[src/rtl/mul_hilo_ctrl.sv]
`default_nettype none
// +----------------------------------------------------------------------------+
// | mul_hilo_ctrl: sequencer for the shared Booth multiplier and HI/LO owner.  |
// | Optional: MUL_CTRL_ZERO_BYPASS_EN (zero-operand requests skip the core).   |
// | Revision: 1.0                                                              |
// +----------------------------------------------------------------------------+
module mul_hilo_ctrl (
    input  logic        clk,
    input  logic        rst,
    input  logic        req_valid,
    output logic        req_ready,
    input  logic        req_signed,
    input  logic [31:0] req_a,
    input  logic [31:0] req_b,
    input  logic        flush,
    input  logic [1:0]  hilo_we,
    input  logic [31:0] hilo_wdata,
    output logic        busy,
    output logic        done_pulse,
    output logic [31:0] hi,
    output logic [31:0] lo,
    output logic        mul_rst_n,
    output logic [31:0] mul_a,
    output logic [31:0] mul_b,
    input  logic        mul_done,
    input  logic [63:0] mul_c
);

    localparam logic [1:0] c_ST_IDLE  = 2'd0;
    localparam logic [1:0] c_ST_START = 2'd1;
    localparam logic [1:0] c_ST_WAIT  = 2'd2;
    localparam logic [1:0] c_ST_FIX   = 2'd3;

    logic [1:0]  r_state;
    logic [1:0]  w_next;
    logic        r_live;
    logic        r_signed;
    logic [31:0] r_a;
    logic [31:0] r_b;
    logic [63:0] r_prod;
    logic [31:0] r_hi;
    logic [31:0] r_lo;
    logic        r_done;

    logic        w_accept;
    logic        w_zero;
    logic        w_abort;
    logic        w_commit;
    logic [63:0] w_corr;
    logic [63:0] w_fixed;

    // r_live holds req_ready low until the first edge after reset release.
    assign w_accept = r_live & (r_state == c_ST_IDLE) & req_valid & ~flush;
    assign w_abort  = flush & (r_state != c_ST_IDLE);
    assign w_commit = (r_state == c_ST_FIX) & ~flush;

`ifdef MUL_CTRL_ZERO_BYPASS_EN
    assign w_zero = (req_a == 32'd0) | (req_b == 32'd0);
`else
    assign w_zero = 1'b0;
`endif

    // Signed core product turned into the unsigned one by adding back the
    // cross terms the sign bits removed.
    assign w_corr  = (r_a[31] ? {r_b, 32'd0} : 64'd0) + (r_b[31] ? {r_a, 32'd0} : 64'd0);
    assign w_fixed = r_signed ? r_prod : (r_prod + w_corr);

    always_comb begin
        w_next = r_state;
        case (r_state)
            c_ST_IDLE:  if (w_accept) w_next = w_zero ? c_ST_FIX : c_ST_START;
            c_ST_START: w_next = c_ST_WAIT;
            c_ST_WAIT:  if (mul_done) w_next = c_ST_FIX;
            c_ST_FIX:   w_next = c_ST_IDLE;
            default:    w_next = c_ST_IDLE;
        endcase
        if (w_abort) w_next = c_ST_IDLE;
    end

    always_ff @(posedge clk or negedge rst) begin
        if (!rst) begin
            r_state  <= c_ST_IDLE;
            r_live   <= 1'b0;
            r_signed <= 1'b0;
            r_a      <= 32'd0;
            r_b      <= 32'd0;
            r_prod   <= 64'd0;
            r_done   <= 1'b0;
        end else begin
            r_state <= w_next;
            r_live  <= 1'b1;
            r_done  <= w_commit;
            if (w_accept) begin
                r_a      <= req_a;
                r_b      <= req_b;
                r_signed <= req_signed;
            end
            if (w_accept & w_zero) begin
                r_prod <= 64'd0;
            end else if ((r_state == c_ST_WAIT) & mul_done) begin
                r_prod <= mul_c;
            end
        end
    end

    // A product commit overrides a coincident MTHI/MTLO on both halves.
    always_ff @(posedge clk or negedge rst) begin
        if (!rst) begin
            r_hi <= 32'd0;
            r_lo <= 32'd0;
        end else if (w_commit) begin
            r_hi <= w_fixed[63:32];
            r_lo <= w_fixed[31:0];
        end else begin
            if (hilo_we[1]) r_hi <= hilo_wdata;
            if (hilo_we[0]) r_lo <= hilo_wdata;
        end
    end

    assign req_ready  = r_live & (r_state == c_ST_IDLE);
    assign busy       = (r_state != c_ST_IDLE);
    assign done_pulse = r_done;
    assign hi         = r_hi;
    assign lo         = r_lo;
    assign mul_a      = r_a;
    assign mul_b      = r_b;
    // Core is held in Init during reset, START, and any aborted cycle.
    assign mul_rst_n  = r_live & (r_state != c_ST_START) & ~w_abort;

endmodule
`default_nettype wire

[config.mk]
export PLATFORM = ihp-sg13g2
export DESIGN_NAME = mul_hilo_ctrl
export DESIGN_NICKNAME = d
export VERILOG_FILES = /design/src/rtl/mul_hilo_ctrl.sv
export SDC_FILE = /design/constraint.sdc
export NUM_CORES = 1
export LEC_CHECK = 0
export ABC_CLOCK_PERIOD_IN_PS = 3500
export BUFFER_PORTS_ARGS = -buffer_cell sg13g2_buf_2
export CAP_MARGIN = 30
export CORE_MARGIN = 24
export CORE_UTILIZATION = 50
export CTS_CLUSTER_SIZE = 6
export DETAILED_ROUTE_END_ITERATION = 6
export PLACE_DENSITY = 0.75
export SYNTH_ARGS = -nofsm -noshare
export SYNTH_HDL_FRONTEND = slang
export SYNTH_SLANG_ARGS = --single-unit
[constraint.sdc]
create_clock -name clk -period 3.5 [get_ports clk]
set_input_delay 0.175 -clock clk [delete_from_list [all_inputs] [get_ports clk]]
set_output_delay 0.175 -clock clk [all_outputs]
set_load 0.02 [all_outputs]
==> run metrics <==
Final Setup Violations=0; synthesized area=21300 um^2; syn_nets=1430; Vias/cell=6.03; status=finished, violations left; GRT overflow=0; CTS buffer count=49; RSZ-0062 raised after global routing=no; Max Cap Viol=0; Yosys reg bits=197; Post-route DRC=0; DRT Pass-1 Iters=5; top cell type's share of synthesized area=45.4%; GRT Util Overall=10.8%; Core Region=41300 um^2; Starting DRT DRC Count=553; relative slew slack=78.3%; worst hold margin=0.0317 ns; crit share post-route=86.7%; largest cells by area after synthesis=dfrbpq_1 45%, mux2_1 12%, xnor2_1 5.9%; required time of the critical path=3.74 ns; multi-input combinational cell area=10500 um^2; Final Hold Fails=0; worst-skew pair later-pin latency=0.39 ns; IO buf count=299; largest net degree at the start of global routing=17; CTS tree=done; total design power=9870 uW; drt total wl=54.3 mm; Yosys top cell by area=dfrbpq_1; CP max stage delay=0.30 ns; Sum Neg Setup Slack=0 ns; vias post-DR=10.7k; maximum clock rate=330 MHz; # fillers=1936; Worst-path clk slew=0.03 ns; number of max-fanout violations in the final report=1; syn avg cell area=16.9 um^2; htree depth=5; root buffer cell=buf_8; post-route antenna net violation count=0; Die Width=254 um; die height=254 um; Slew @ Worst Pin=0.545 ns; most frequent CP cell=o21ai_1; tap cells=0; Hold Path Class=in -> reg; Reg area=9650 um^2; post-DP HPWL=41.5 mm; Post-layout nets=1942; clk_skew=0.0199 ns; worst-path fanout max=8; sequential element share of the synthesized area=45.4%; failing checks=max-fanout violations; synth warn=1; critical path class=reg -> reg; Initial Utilization=51.6%; max-slew violation count=0; share of layout cells above drive strength 1=21.2%; CTS sink cnt=197; Worst Setup Start Kind=flip-flop; Die ar.=64700 um^2; ANT cells=0; most common cell after layout, fill and taps aside=buf_2; cell row count=53; Final Critical Period=3.03 ns; worst IR drop on VDD=9.95 mV; CP cell instances=buf_1 -> nand2_1 -> xor2_1 -> xnor2_1 -> a22oi_1 -> nand3_1 -> a221oi_1 -> nor4_2 -> o21ai_1 -> a21o_2 -> a21oi_2 -> or4_2 -> a21oi_2 -> o21ai_1 -> a21oi_1 -> o21ai_1 -> xnor2_1 -> a221oi_1; I/O Pins=300; Placer Congestion=0.588; Synth Instances=1262; synth-to-layout area growth=30.0%; Worst Setup End Kind=flip-flop; Crit path arrival time=3.27 ns; first-pass GRT wire length=80.2 mm; Leakage=1.08 uW; CTS max path bufs=3; WL/cell=30.6 um; PwrDens=357 nW/um^2; Crit-path slowest cell=or4_2; commonest cells after routing, fill and taps aside=303 x buf_2, 197 x dfrbpq_1, 136 x dlygate4sd3_1; vias in the first global route=11.0k; initial antenna violation count=0; synth unique cells=40
==> through the flow <==
| stage | utilization [%] | std cells | cell area [um^2] | worst slack, ns |
|---|---|---|---|---|
| final | 67.1 | 1777 | 27700 | 0.467 |
| after global routing | 67.1 | 1777 | 27700 | 0.302 |
| after CTS | 66.9 | 1774 | 27600 | 0.503 |
| after detailed placement | 58.0 | 1587 | 23900 | 0.536 |
| after floorplan | - | 1262 | 21300 | 1.00 |
| after global placement | 58.0 | 1587 | 23900 | 0.624 |
==> flip-flops by register name, indices dropped and copies added (netlist names) <==
register and cells:
r_prod 64, hi 32, lo 32, mul_a 32, mul_b 32, r_state 2, done_pulse 1, r_live 1
r_signed 1
==> area by class of cell <==
class                   instances  area share (%)
multi-input cells             947            38.1
clock buffers                  49            5.44
repair buffers                555            21.0
inverters                      23           0.479
flip-flops and latches        197            34.9
clock inverters                 5          0.0984
tie cells                       1          0.0262
==> report_power, final <==
group / switching (uW) / internal (uW)
Sequential: 436 / 3830
Clock: 718 / 1360
Combinational: 1940 / 1580
==> final timing paths <==
path	cells past startpoint	start	slack [ns]	to
worst max register to register	18	mul_a[31]	0.47	hi[24]
worst min register to register	2	r_prod[1]	0.28	lo[1]
worst max-delay path	18	mul_a[31]	0.47	hi[24]
worst min-delay path	3	hilo_wdata[5]	0.03	lo[5]
max in group asynchronous	5	rst	2.46	r_prod[20]
min in group asynchronous	1	rst	0.09	mul_b[0]
==> synth_stat cells, drive strengths merged <==
library cell,number
a21o,9
a21oi,141
a221oi,32
a22oi,13
and2,18
and3,3
and4,4
buf,94
dfrbpq,197
inv,23
mux2,135
nand2,140
nand2b,18
nand3,31
nand3b,8
nand4,4
nor2,58
nor2b,69
nor3,14
nor4,4
o21ai,114
or2,10
or3,1
or4,1
tiehi,1
xnor2,87
xor2,33
==> critical path: cells and delay by family, from the launching register on <==
kind,cells,cell delay [ns]
compound gates,10,1.29
simple gates,4,0.67
xor+xnor,3,0.46
flops,1,0.26
buf+inv,1,0.22
==> cells by family after synthesis <==
family / Yosys count / synth area share (%)
mux: 135 / 11.5
simple gates: 383 / 15.3
xor+xnor: 120 / 8.19
compound gates: 309 / 14.4
flops: 197 / 45.4
other cells: 1 / 0.0341
buf+inv: 117 / 5.12
==> layer usage <==
layer,vias to the layer above,routed length [um],part of all wire (%),GRT usage (%)
Metal1,5545,-,-,-
Metal2,4898,27500,51,26.0
Metal3,273,24700,45,17.7
Metal4,2,2080,3.8,0.400
Metal5,-,7,0.013,0
==> what timing repair did <==
item                                   in CTS  in global routing
setup buffers                               0                  0
endpoints found under the hold margin     134                  3
hold buffers                              133                  3
resized for setup                           0                  0
Note: power is estimated with default switching activity, not from simulation.
